File: src/rtl/pwm_multi.sv
// pwm_multi: one shared prescaler and period counter driving CHANNELS double-buffered PWM outputs.
// Define MULTI_PWM_CENTER_ALIGN_EN for a triangle (center-aligned) counter; default build is edge-aligned.
module pwm_multi #(
   parameter int CHANNELS = 4,
   parameter int AW       = 2,
   parameter int DUTY_W   = 16,
   parameter int CNT_W    = 17,
   parameter int PERIOD   = 80000,
   parameter int PRESCALE = 3
) (
   input  logic                clk,
   input  logic                rst,
   input  logic                en,
   input  logic                wen,
   input  logic [AW-1:0]       waddr,
   input  logic [DUTY_W-1:0]   wdata,
   output logic [CHANNELS-1:0] out,
   output logic                period_start
);

   localparam int CW = (CNT_W > DUTY_W) ? CNT_W : DUTY_W;
   localparam int PW = (PRESCALE > 1) ? $clog2(PRESCALE) : 1;
   localparam logic [PW-1:0]    PRESC_LAST = PW'(PRESCALE - 1);
   localparam logic [PW-1:0]    PRESC_ZERO = {PW{1'b0}};
   localparam logic [PW-1:0]    PRESC_ONE  = PW'(1);
   localparam logic [CNT_W-1:0] CNT_LAST   = CNT_W'(PERIOD - 1);
   localparam logic [CNT_W-1:0] CNT_ZERO   = {CNT_W{1'b0}};
   localparam logic [CNT_W-1:0] CNT_ONE    = CNT_W'(1);
   localparam logic [DUTY_W-1:0] DUTY_ZERO = {DUTY_W{1'b0}};

   logic [PW-1:0]       presc_r;
   logic [CNT_W-1:0]    cnt_r;
   logic                run_r;
   logic [DUTY_W-1:0]   shadow_r [CHANNELS];
   logic [DUTY_W-1:0]   active_r [CHANNELS];
   logic [CHANNELS-1:0] out_r;
   logic                pstart_r;

   logic                start_s;
   logic                tick_s;
   logic                wrap_s;
   logic [CNT_W-1:0]    step_cnt_s;
   logic [CHANNELS-1:0] cmp_s;
   logic [CHANNELS-1:0] start_out_s;
`ifdef MULTI_PWM_CENTER_ALIGN_EN
   logic                dir_r;
   logic                step_up_s;
`endif

   // Start is the first enabled cycle after a stop; ticks only come from a running prescaler.
   always_comb begin
      start_s = 1'b0;
      tick_s  = 1'b0;
      if (en && !run_r) begin
         start_s = 1'b1;
      end else begin
         start_s = 1'b0;
      end
      if (en && run_r && (presc_r == PRESC_LAST)) begin
         tick_s = 1'b1;
      end else begin
         tick_s = 1'b0;
      end
   end

`ifdef MULTI_PWM_CENTER_ALIGN_EN
   // Triangle successor: up to PERIOD-1, down to 0, turning up again at the valley.
   always_comb begin
      step_cnt_s = cnt_r;
      step_up_s  = dir_r;
      if (cnt_r == CNT_ZERO) begin
         step_cnt_s = CNT_ONE;
         step_up_s  = 1'b1;
      end else if (dir_r && (cnt_r < CNT_LAST)) begin
         step_cnt_s = cnt_r + CNT_ONE;
         step_up_s  = 1'b1;
      end else begin
         step_cnt_s = cnt_r - CNT_ONE;
         step_up_s  = (cnt_r == CNT_ONE);
      end
   end
`else
   // Sawtooth successor: wrap to 0 after PERIOD-1.
   always_comb begin
      step_cnt_s = cnt_r;
      if (cnt_r >= CNT_LAST) begin
         step_cnt_s = CNT_ZERO;
      end else begin
         step_cnt_s = cnt_r + CNT_ONE;
      end
   end
`endif

   // At the boundary the compare uses the incoming shadow value so a new duty never leaves a runt.
   always_comb begin
      wrap_s      = 1'b0;
      cmp_s       = {CHANNELS{1'b0}};
      start_out_s = {CHANNELS{1'b0}};
      if (tick_s && (step_cnt_s == CNT_ZERO)) begin
         wrap_s = 1'b1;
      end else begin
         wrap_s = 1'b0;
      end
      for (int i = 0; i < CHANNELS; i++) begin
         if (wrap_s) begin
            cmp_s[i] = (CW'(step_cnt_s) < CW'(shadow_r[i]));
         end else begin
            cmp_s[i] = (CW'(step_cnt_s) < CW'(active_r[i]));
         end
         start_out_s[i] = (shadow_r[i] != DUTY_ZERO);
      end
   end

   // Host duty writes; out-of-range addresses match no channel.
   always_ff @(posedge clk) begin
      if (!rst) begin
         for (int i = 0; i < CHANNELS; i++) begin
            shadow_r[i] <= DUTY_ZERO;
         end
      end else begin
         for (int i = 0; i < CHANNELS; i++) begin
            if (wen && (waddr == AW'(i))) begin
               shadow_r[i] <= wdata;
            end else begin
               shadow_r[i] <= shadow_r[i];
            end
         end
      end
   end

   // Prescaler and period counter; held at 0 while stopped and on the restart cycle.
   always_ff @(posedge clk) begin
      if (!rst) begin
         presc_r <= PRESC_ZERO;
         cnt_r   <= CNT_ZERO;
         run_r   <= 1'b0;
`ifdef MULTI_PWM_CENTER_ALIGN_EN
         dir_r   <= 1'b1;
`endif
      end else begin
         run_r <= en;
         if (!en || !run_r) begin
            presc_r <= PRESC_ZERO;
            cnt_r   <= CNT_ZERO;
`ifdef MULTI_PWM_CENTER_ALIGN_EN
            dir_r   <= 1'b1;
`endif
         end else if (tick_s) begin
            presc_r <= PRESC_ZERO;
            cnt_r   <= step_cnt_s;
`ifdef MULTI_PWM_CENTER_ALIGN_EN
            dir_r   <= step_up_s;
`endif
         end else begin
            presc_r <= presc_r + PRESC_ONE;
            cnt_r   <= cnt_r;
`ifdef MULTI_PWM_CENTER_ALIGN_EN
            dir_r   <= dir_r;
`endif
         end
      end
   end

   // Active duty follows shadow while stopped, on restart, and at each period boundary.
   always_ff @(posedge clk) begin
      if (!rst) begin
         for (int i = 0; i < CHANNELS; i++) begin
            active_r[i] <= DUTY_ZERO;
         end
      end else if (!en || start_s || wrap_s) begin
         for (int i = 0; i < CHANNELS; i++) begin
            active_r[i] <= shadow_r[i];
         end
      end else begin
         for (int i = 0; i < CHANNELS; i++) begin
            active_r[i] <= active_r[i];
         end
      end
   end

   // Registered outputs; a restart opens a fresh period at count 0.
   always_ff @(posedge clk) begin
      if (!rst) begin
         out_r    <= {CHANNELS{1'b0}};
         pstart_r <= 1'b0;
      end else if (!en) begin
         out_r    <= {CHANNELS{1'b0}};
         pstart_r <= 1'b0;
      end else if (start_s) begin
         out_r    <= start_out_s;
         pstart_r <= 1'b1;
      end else begin
         pstart_r <= wrap_s;
         if (tick_s) begin
            out_r <= cmp_s;
         end else begin
            out_r <= out_r;
         end
      end
   end

   assign out          = out_r;
   assign period_start = pstart_r;

endmodule

File: config.mk
export PLATFORM = asap7
export DESIGN_NAME = pwm_multi
export DESIGN_NICKNAME = d
export VERILOG_FILES = /design/src/rtl/pwm_multi.sv
export SDC_FILE = /design/constraint.sdc
export NUM_CORES = 1
export LEC_CHECK = 0
export ABC_CLOCK_PERIOD_IN_PS = 900
export BUFFER_PORTS_ARGS = -buffer_cell BUFx2_ASAP7_75t_R
export CORE_AREA = 1 1 18.2 18.4
export CORNER = WC
export DETAILED_ROUTE_END_ITERATION = 10
export DIE_AREA = 0 0 19.2 19.4
export HOLD_SLACK_MARGIN = 15.0
export PLACE_DENSITY = 0.63
export SYNTH_ARGS = -nofsm -noshare
export SYNTH_HDL_FRONTEND = slang
export SYNTH_SLANG_ARGS = --single-unit
File: constraint.sdc
# times in ps, capacitances in fF
create_clock -name clk -period 900 [get_ports clk]
set_input_delay 180 -clock clk [delete_from_list [all_inputs] [get_ports clk]]
set_output_delay 180 -clock clk [all_outputs]
set_load 1 [all_outputs]
* Yosys cells after proc, flatten, opt, wreduce, memory -nomap -nowiden
Memory sizes are Yosys's and may differ from the RTL's. Cells that the tools add are included.
Storage, ports and cells: output and inout port bits 5, memories kept 2, register bits after elaboration 25, input bits 22, memory bits (writable) 128, logic and storage cells 120, latch bits 0, ROM bits 0
Cells by class: $add $sub $neg 2, multipliers 0, order comparisons 9, reduce and logical (&&, ||, !) cells 23, equality and inequality tests 4, shifts and indexed selects 0, div/mod/pow operators 0, mux-type cells 58, bitwise logic cells 17
Memory list:
- active_r | words 4, bits a word 16, rd ports 4, clocked after Yosys merged registers in 0, wr ports 4, line 35 | logic [DUTY_W-1:0] active_r [CHANNELS];
- shadow_r | words 4, bits a word 16, rd ports 4, clocked after Yosys merged registers in 0, wr ports 4, line 34 | logic [DUTY_W-1:0] shadow_r [CHANNELS];
Operators by type and width (count):
- $mux W16 | 16
- $lt A17 B16 Y1 | 8
- $reduce_bool A16 Y1 | 4
- $mux W1 | 39
- $add A17 B1 Y17 const B | 1
- $ge A17 B17 Y1 const B | 1
- $logic_not A17 Y1 | 1
- $mux W17 | 1
- $or A1 B1 Y1 | 16
- $logic_and A1 B1 Y1 | 8
- $mux W4 | 2
- $eq A2 B2 Y1 const B | 3
- $logic_or A1 B1 Y1 | 3
- $reduce_or A3 Y1 | 1
- $add A2 B1 Y2 const B | 1
- $eq A2 B1 Y1 const B | 1
- $logic_not A1 Y1 | 2
- $logic_not A2 Y1 | 1
- $reduce_and A2 Y1 | 1
- $reduce_bool A2 Y1 | 1
- $reduce_or A2 Y1 | 1
- $not A1 Y1 | 1

* Logic depth before layout (Yosys ltp)
Gate-level depths: netlist of run 1.
depth in word-level cells 11, gate-level depth with buffers 14, mapped depth without buffers 10

* Worst setup path before layout of run 1
Ideal clock, no wire load.
path kind register -> register, from reg cnt_r[1], to reg out_r[0], in the netlist out[0], setup time 29.9 ps, required time 870.1 ps, period minus slack after synthesis 715.5 ps, setup slack 184.5 ps, cell stages (with the launch flop) 13, buffers on the path 2, arrival time 685.7 ps, cell sequence DFFHQNx1 > BUFx6f > OR5x1 > BUFx3 > OR3x1 > OR3x1 > NAND3x1 > XNOR2x2 > AND4x1 > OA211x2 > OR4x1 > OA21x2 > OAI22x1
Between the ends: word-level cells in the longest chain between the ends 8, elaborated cells on any way between the ends 11, classes of those cells 1 x add/sub; 3 x order compare; 5 x mux; 2 x reduce/logical
RTL lines:
- from (decl) | line 32 | logic [CNT_W-1:0] cnt_r;
- from (signal assigned) | line 150 | cnt_r <= step_cnt_s;
- from (signal assigned) | line 156 | cnt_r <= cnt_r;
- $add A17 B1 Y17 or $ge A17 B17 Y1 (tied branches) | line 89, 86
- $mux W17 * | line 86 | if (cnt_r >= CNT_LAST) begin
- parallel branches: the longest is 3 deep, another holds $lt A17 B16 Y1
- $mux W1 * | line 105 | if (wrap_s) begin
- $mux W4 * | line 194 | if (tick_s) begin
- $mux W4 * | line 189 | end else if (start_s) begin
- to (signal assigned) | line 190 | out_r <= start_out_s;
- to (signal assigned) | line 195 | out_r <= cmp_s;
- to (signal assigned) | line 197 | out_r <= out_r;
- to (decl) | line 36 | logic [CHANNELS-1:0] out_r;
Every way passes the cells marked *. The select of a mux whose other input is x is not followed. A chain may end at the register's enable or synchronous reset.

* Worst setup path after layout of run 1
from reg cnt_r[2], to reg out_r[0], in the netlist out[0]
The elaborated chain is that of the path after synthesis.

==> flow_metrics.py, run 1 <==
metrics = {
    "synthesis": {
        "synth_top_flop_cell": "DFFHQNx1",
        "yosys.cell_count.top_type": "DFFHQNx1",
        "synthesis.area_sq_um": 131,
        "synth_compound_area_share_pct": 28.9,
        "synth.ff_latch_count": 153,
        "synth_comb_area_leader": "compound AO/OA/AOI/OAI gates",
        "synthesis.yosys.warnings": 1,
        "syn-num-nets": 978,
        "yosysTopAreaCell": "DFFHQNx1",
        "synth_top_area_cells": "DFFHQNx1 34%, OA211x2 9.7%, BUFx2 8.0%",
        "ys_types": 40,
        "post-synth-top-area-fraction_pct": 34.2,
        "async_reset_ff_share_pct": 0,
        "synth_cells": 956,
        "postSynthAreaPerCell_sq_um": 0.137,
        "netlist_top_cells_count": "153 x DFFHQNx1, 144 x BUFx2, 109 x OA211x2",
        "synth_fa_ha_area_share_pct": 2.11,
        "proportion_of_synthesized_chip_area_in_sequential_cells_pct": 34.2,
        "synth_xor_xnor_area_share_pct": 8.24,
        "synthSimpleGateAreaFrac_pct": 17.3,
    },
    "sta": {
        "finalSetupViolations": 0,
        "report.final.hold_viol_count": 0,
        "achievable-frequency_ghz": 1.24,
        "timing_worst_slew_pin_value_ps": 251,
        "maxSlewViolCount": 0,
        "rsz_0062_raised_after_global_routing": "false",
        "finalCriticalPeriod_ps": 807,
        "max_slew_margin_pct": 21.5,
        "period_share_pct": 89.7,
        "setup_tns_ps": 0,
        "finalClockSkew_ps": 9.11,
    },
    "routing": {
        "drt_first_pass_iters": 4,
        "drc": 0,
        "first_iter_violations": 239,
        "ant_nets": 0,
        "dr_total_vias": 8978,
        "drt-vias-per-instance": 8.85,
        "detail_route.wl_per_cell_um": 2.78,
        "routed_wl_um": 2820,
    },
    "power_and_ir_drop": {
        "powerDensity_nw_per_um2": 2850,
        "p_leak_nw": 1770,
        "fraction_of_power_consumed_by_sequential_logic_pct": 46.7,
        "pwr-share-comb_pct": 10.5,
        "total_switching_power_uw": 87.0,
        "power.share.switching_pct": 23.0,
        "internal_power_uw": 289,
        "power_frac_clock_pct": 42.8,
        "vdd_drop_max_mv": 1.31,
    },
    "clocking": {
        "cts_hold_buf": 0,
        "clk_transition_reported_paths_ps": 24,
        "numClockSinks": 153,
        "ctsResizeCount": 0,
        "clock_latency_of_the_later_clocked_register_in_the_worst_skew_pair_ps": 125,
        "postCtsSetupBuffers": 0,
        "cts_max_level": 4,
        "cts_made_buffers": 17,
        "tritoncts_clock_tree": "built",
        "cts_root_buf": "BUFx4",
        "clk_path_buf_depth": 2,
    },
    "die": {
        "die_w_um": 19.2,
        "floorplan.initialDensity_pct": 44.0,
        "die_h_um": 19.4,
        "floorplan.rows": 64,
        "io-pin-count": 27,
        "die_area_sq_um": 372,
        "coreArea_sq_um": 297,
    },
    "global_route": {
        "first_global_vias": 7536,
        "grt_residual_overflow": 0,
        "grt.total_usage_pct": 9.05,
        "grt_start_max_net_pins": 65,
        "grt_pass1_wl_um": 4240,
    },
    "place": {
        "port_buffers": 26,
        "gpl_congestion": 0.591,
        "dp.final_hpwl_um": 2060,
    },
    "worst_setup_path": {
        "r2r_start": "cnt_r[2]$_SDFFE_PP0P_",
        "r2r.worst_path.cells": 11,
        "regToRegSetupSlack_ps": 93,
        "critical_path.reg2reg.endpoint": "out[0]$_SDFFE_PN0P_",
        "setup.worst_path.start_class": "flop",
        "critical_path_required_ps": 994,
        "arrival_ps": 901,
        "crit_path_end_kind": "flop",
        "worstPathMaxFanout": 30,
        "worstSetupPathType": "reg2reg",
    },
    "layout": {
        "syn2layout_area_growth_pct": 1.73,
        "drive_above_1_share_pct": 39.8,
        "n_antenna_cell": 0,
        "end_of_flow_core_utilization_pct": 44.7,
        "fin_nets": 896,
    },
    "hold_path": {
        "worst_hold_startpoint": "active_r[1][0]$_SDFFCE_PN0P_",
        "hold_path_end": "active_r[1][0]$_SDFFCE_PN0P_",
        "whs_path_depth": 1,
        "hold_class": "reg2reg",
    },
    "run_status": {
        "outcome": "completed",
    },
    "job": {
        "drv.max_cap_violation_count": 0,
    },
}
-- how the worst max path moves through the flow --
| stage | from | end | slack, ps | cells after the start |
|---|---|---|---|---|
| after floorplan | cnt_r[1]$_SDFFE_PP0P_ | out[0]$_SDFFE_PN0P_ | 184 | 12 |
| after detailed placement | cnt_r[2]$_SDFFE_PP0P_ | out[0]$_SDFFE_PN0P_ | 113 | 11 |
| final | cnt_r[2]$_SDFFE_PP0P_ | out[0]$_SDFFE_PN0P_ | 93 | 11 |
| after CTS | cnt_r[2]$_SDFFE_PP0P_ | out[0]$_SDFFE_PN0P_ | 104 | 11 |
| after global routing | cnt_r[2]$_SDFFE_PP0P_ | out[0]$_SDFFE_PN0P_ | 75 | 11 |
| after global placement | cnt_r[2]$_SDFFE_PP0P_ | out[0]$_SDFFE_PN0P_ | 122 | 11 |
-- sequential cells by signal, indices dropped and copies added (netlist names) --
signal,count
cnt_r,17
out,4
period_start,1
presc_r,2
shadow_r,64
run_r,1
active_r,64
-- metrics by stage --
stage / total power, mW / cell area, sq um / cells / hold slack, ps / setup slack (ps)
after floorplan: 0.217 / 131 / 956 / 72.9 / 184
after global placement: 0.221 / 127 / 983 / 77.2 / 122
after detailed placement: 0.221 / 127 / 983 / 78.1 / 113
after CTS: 0.379 / 133 / 1014 / 78.3 / 104
after global routing: 0.386 / 133 / 1014 / 81.8 / 75.2
final: 0.378 / 133 / 1014 / 79.3 / 93.0
-- cell families after synthesis --
family,count (synthesis)
xor+xnor,67
compound gates,297
buf+inv,175
simple gates,243
fa+ha+maj,21
flops,153
-- critical path: stages, from the launching register on --
cell and delay [ps]:
DFFHQNx1 104, OR5x1 125, NOR3x1 57, AOI221x1 43, BUFx5 67, NAND3x1 82, XNOR2x2 73, AND4x1 36
OA211x2 57, OR4x1 59, OA21x2 39, OAI22x1 19
-- cells in the final DEF, fill, tap and decap left out, types with 17 or more instances in the layout --
master | netlist | final
DFFHQNx1 | 153 | 153
OAI22x1 | 67 | 67
AND4x1 | 23 | 23
NAND2x1 | 93 | 93
AND5x1 | 17 | 17
OA21x2 | 17 | 17
AND2x2 | 21 | 21
AND3x1 | 18 | 18
MAJx2 | 21 | 21
AO221x1 | 17 | 17
OR3x1 | 27 | 27
XNOR2x2 | 17 | 17
BUFx2 | 144 | 45
OR2x2 | 20 | 20
INVx1 | 28 | 28
AO21x1 | 35 | 35
XOR2x2 | 49 | 49
OA211x2 | 109 | 109
BUFx10 | 0 | 18
-- cell type report --
type | instances | area (sq um)
clock inverter | 6 | 0.539
sequential | 153 | 44.6
timing repair buffer | 46 | 3.50
multi-input combinational | 628 | 73.8
inverter | 28 | 1.22
clock buffer | 25 | 5.31
tap | 128 | 3.73
fill | 1434 | 164
-- power groups by stage --
stage	sequential, mW	clock, mW	combinational, mW
3_5_place_dp	0.182	0	0.0395
6_report	0.177	0.162	0.0397
5_1_grt	0.177	0.168	0.0413
2_1_floorplan	0.179	0	0.0378
3_3_place_gp	0.182	0	0.0393
4_1_cts	0.177	0.163	0.0397
-- layer usage --
layer | track usage, % | wire (um) | up-vias
M7 | 0 | 0 | -
M6 | 0 | 0 | 0
M5 | 1.53 | 30 | 0
M4 | 1.78 | 194 | 30
M3 | 17.3 | 1350 | 468
M2 | 23.4 | 1240 | 5177
M1 | - | - | 3303
Power figures use the tool's default switching activity.
==> inputs of run 2 (changes only) <==
Settings changed: CAP_MARGIN from default to 0, CORE_AREA 1 1 18.2 18.4 to 1 1 16.6 16.8, DIE_AREA 0 0 19.2 19.4 to 0 0 17.6 17.8, PLACE_DENSITY 0.63 to 0.74.
==> run 2 against run 1 <==
Net effect: cell area up 0.59%; die area down 16%; clock skew up 0.99 ps; power down 2.5%; via count down 1.0%; fmax up 1.0%; combinational power about the same; cell count down 1.1%; hold slack worse by 1.9 ps; utilization up 10 points; worst setup slack better by 8.2 ps; critical path depth up 1.
==> flow_metrics.py, run 2 (synthesized netlist as in run 1, its figures left out) <==
metrics = {
    "run_status": {
        "outcome": "completed",
    },
    "power_and_ir_drop": {
        "total_switching_power_uw": 98.2,
        "powerDensity_nw_per_um2": 2760,
        "power.share.switching_pct": 26.6,
        "vdd_drop_max_mv": 1.25,
        "pwr-share-comb_pct": 10.8,
        "power_frac_clock_pct": 41.3,
        "internal_power_uw": 269,
        "p_leak_nw": 1760,
        "fraction_of_power_consumed_by_sequential_logic_pct": 47.9,
    },
    "clocking": {
        "ctsResizeCount": 0,
        "clock_latency_of_the_later_clocked_register_in_the_worst_skew_pair_ps": 128,
        "postCtsSetupBuffers": 0,
        "cts_max_level": 4,
        "clk_transition_reported_paths_ps": 26,
        "cts_root_buf": "BUFx4",
        "numClockSinks": 153,
        "tritoncts_clock_tree": "built",
        "clk_path_buf_depth": 2,
        "cts_hold_buf": 0,
        "cts_made_buffers": 17,
    },
    "routing": {
        "first_iter_violations": 306,
        "drt-vias-per-instance": 8.86,
        "drc": 0,
        "dr_total_vias": 8885,
        "routed_wl_um": 2720,
        "drt_first_pass_iters": 4,
        "ant_nets": 0,
        "detail_route.wl_per_cell_um": 2.71,
    },
    "place": {
        "gpl_congestion": 0.617,
        "dp.final_hpwl_um": 1990,
        "placement.setup.worst_slack_ps": 117,
        "post_detailed_placement_cell_area_sq_um": 127,
        "port_buffers": 26,
    },
    "worst_setup_path": {
        "critical_path_required_ps": 1012,
        "arrival_ps": 911,
        "worstSetupPathType": "reg2reg",
        "regToRegSetupSlack_ps": 101,
        "crit_path_end_kind": "flop",
        "r2r.worst_path.cells": 12,
        "crit_path_max_incr_delay_ps": 120,
        "crit_path_top_delay_cell": "OR5x1",
        "setup.worst_path.start_class": "flop",
        "worstPathMaxFanout": 10,
        "cp_cell_sequence": "OR5x1, BUFx2, OR3x1, OR3x1, AOI211x1, BUFx2, XOR2x2, AND4x1, AND3x1, AO21x1, AND4x1, OAI22x1",
    },
    "die": {
        "die_h_um": 17.8,
        "floorplan.initialDensity_pct": 53.6,
        "coreArea_sq_um": 244,
        "io-pin-count": 27,
        "die_area_sq_um": 313,
        "floorplan.rows": 58,
        "die_w_um": 17.6,
    },
    "sta": {
        "timing_worst_slew_pin_value_ps": 241,
        "finalSetupViolations": 0,
        "period_share_pct": 88.7,
        "finalCriticalPeriod_ps": 799,
        "rsz_0062_raised_after_global_routing": "false",
        "max_slew_margin_pct": 24.6,
        "finalClockSkew_ps": 10.1,
        "achievable-frequency_ghz": 1.25,
        "maxSlewViolCount": 0,
        "setup_tns_ps": 0,
        "worst_slack_ps": 101,
        "report.final.hold_viol_count": 0,
    },
    "layout": {
        "fin_nets": 896,
        "syn2layout_area_growth_pct": 2.33,
        "reg.largest.list": "active_r (64), shadow_r (64), cnt_r (17)",
        "drive_above_1_share_pct": 39.9,
        "most-common-layout-cells": "153 x DFFHQNx1, 109 x OA211x2, 93 x NAND2x1",
        "n_antenna_cell": 0,
        "layout.cell_area.non_filler_sq_um": 134,
        "commonest_non_fill_non_tap_cell_in_the_layout": "DFFHQNx1",
        "fillerInstances": 1194,
    },
    "job": {
        "drv.max_cap_violation_count": 0,
    },
    "global_route": {
        "grt.total_usage_pct": 10.4,
        "grt_residual_overflow": 0,
        "grt_pass1_wl_um": 4190,
        "grt_start_max_net_pins": 41,
        "first_global_vias": 7574,
    },
    "hold_path": {
        "hold_class": "reg2reg",
        "whs_path_depth": 1,
    },
}
## run 2: changes by cell type in the layout (fill, tap and decap cells not counted), sizes merged
| cell | change |
|---|---|
| CKINVDC | +8 |
| INV | -1 |
| BUF | -6 |
## run 2: per-stage QoR
step | util (%) | hold WS (ps) | cells | total power [mW]
after floorplan | - | 72.9 | 956 | 0.217
after global placement | 52.0 | 75.5 | 971 | 0.221
after detailed placement | 52.0 | 76.2 | 971 | 0.221
after CTS | 54.8 | 76.3 | 1003 | 0.368
after global routing | 54.8 | 80.6 | 1003 | 0.376
final | 54.8 | 77.4 | 1003 | 0.369
## run 2: path summary, 6_finish.rpt
check / startpoint / to
setup / recovery: cnt_r[2]$_SDFFE_PP0P_ / out[2]$_SDFFE_PN0P_
hold reg to reg: active_r[0][0]$_SDFFCE_PN0P_ / active_r[0][0]$_SDFFCE_PN0P_
hold / removal: active_r[0][0]$_SDFFCE_PN0P_ / active_r[0][0]$_SDFFCE_PN0P_
setup reg to reg: cnt_r[2]$_SDFFE_PP0P_ / out[2]$_SDFFE_PN0P_
## run 2: final cells by class
type | instances | area [sq um] | area share [%]
Inverter | 28 | 1.22 | 0.917
Tap cell | 116 | 3.38 | 2.53
Clock buffer | 19 | 3.88 | 2.90
Multi-Input combinational cell | 628 | 73.8 | 55.3
Clock inverter | 13 | 3.12 | 2.34
Sequential cell | 153 | 44.6 | 33.4
Timing Repair Buffer | 46 | 3.48 | 2.61
## run 2: power by group through the flow
stage / combinational (mW) / clock [mW] / sequential (mW)
2_1_floorplan: 0.0378 / 0 / 0.179
3_3_place_gp: 0.0392 / 0 / 0.182
3_5_place_dp: 0.0395 / 0 / 0.182
4_1_cts: 0.0396 / 0.152 / 0.176
5_1_grt: 0.0413 / 0.158 / 0.177
6_report: 0.0398 / 0.152 / 0.177
## run 2: worst max-delay path, delay by kind of cell, from the launching register on
family / cells / cell delay [ps]
AND/OR/NAND/NOR: 6 / 372
buffers and inverters: 2 / 145
AO/OA/AOI/OAI: 3 / 115
flip-flops: 1 / 104
XOR/XNOR: 1 / 46
## run 2: layer usage
layer / vias up / global-route usage [%] / routed length (um)
M2: 4982 / 27.9 / 1170
M5: 0 / 1.89 / 44
M3: 559 / 19.2 / 1270
M4: 40 / 2.23 / 241
M1: 3304 / - / -
M7: - / 0 / 0
M6: 0 / 0 / 0
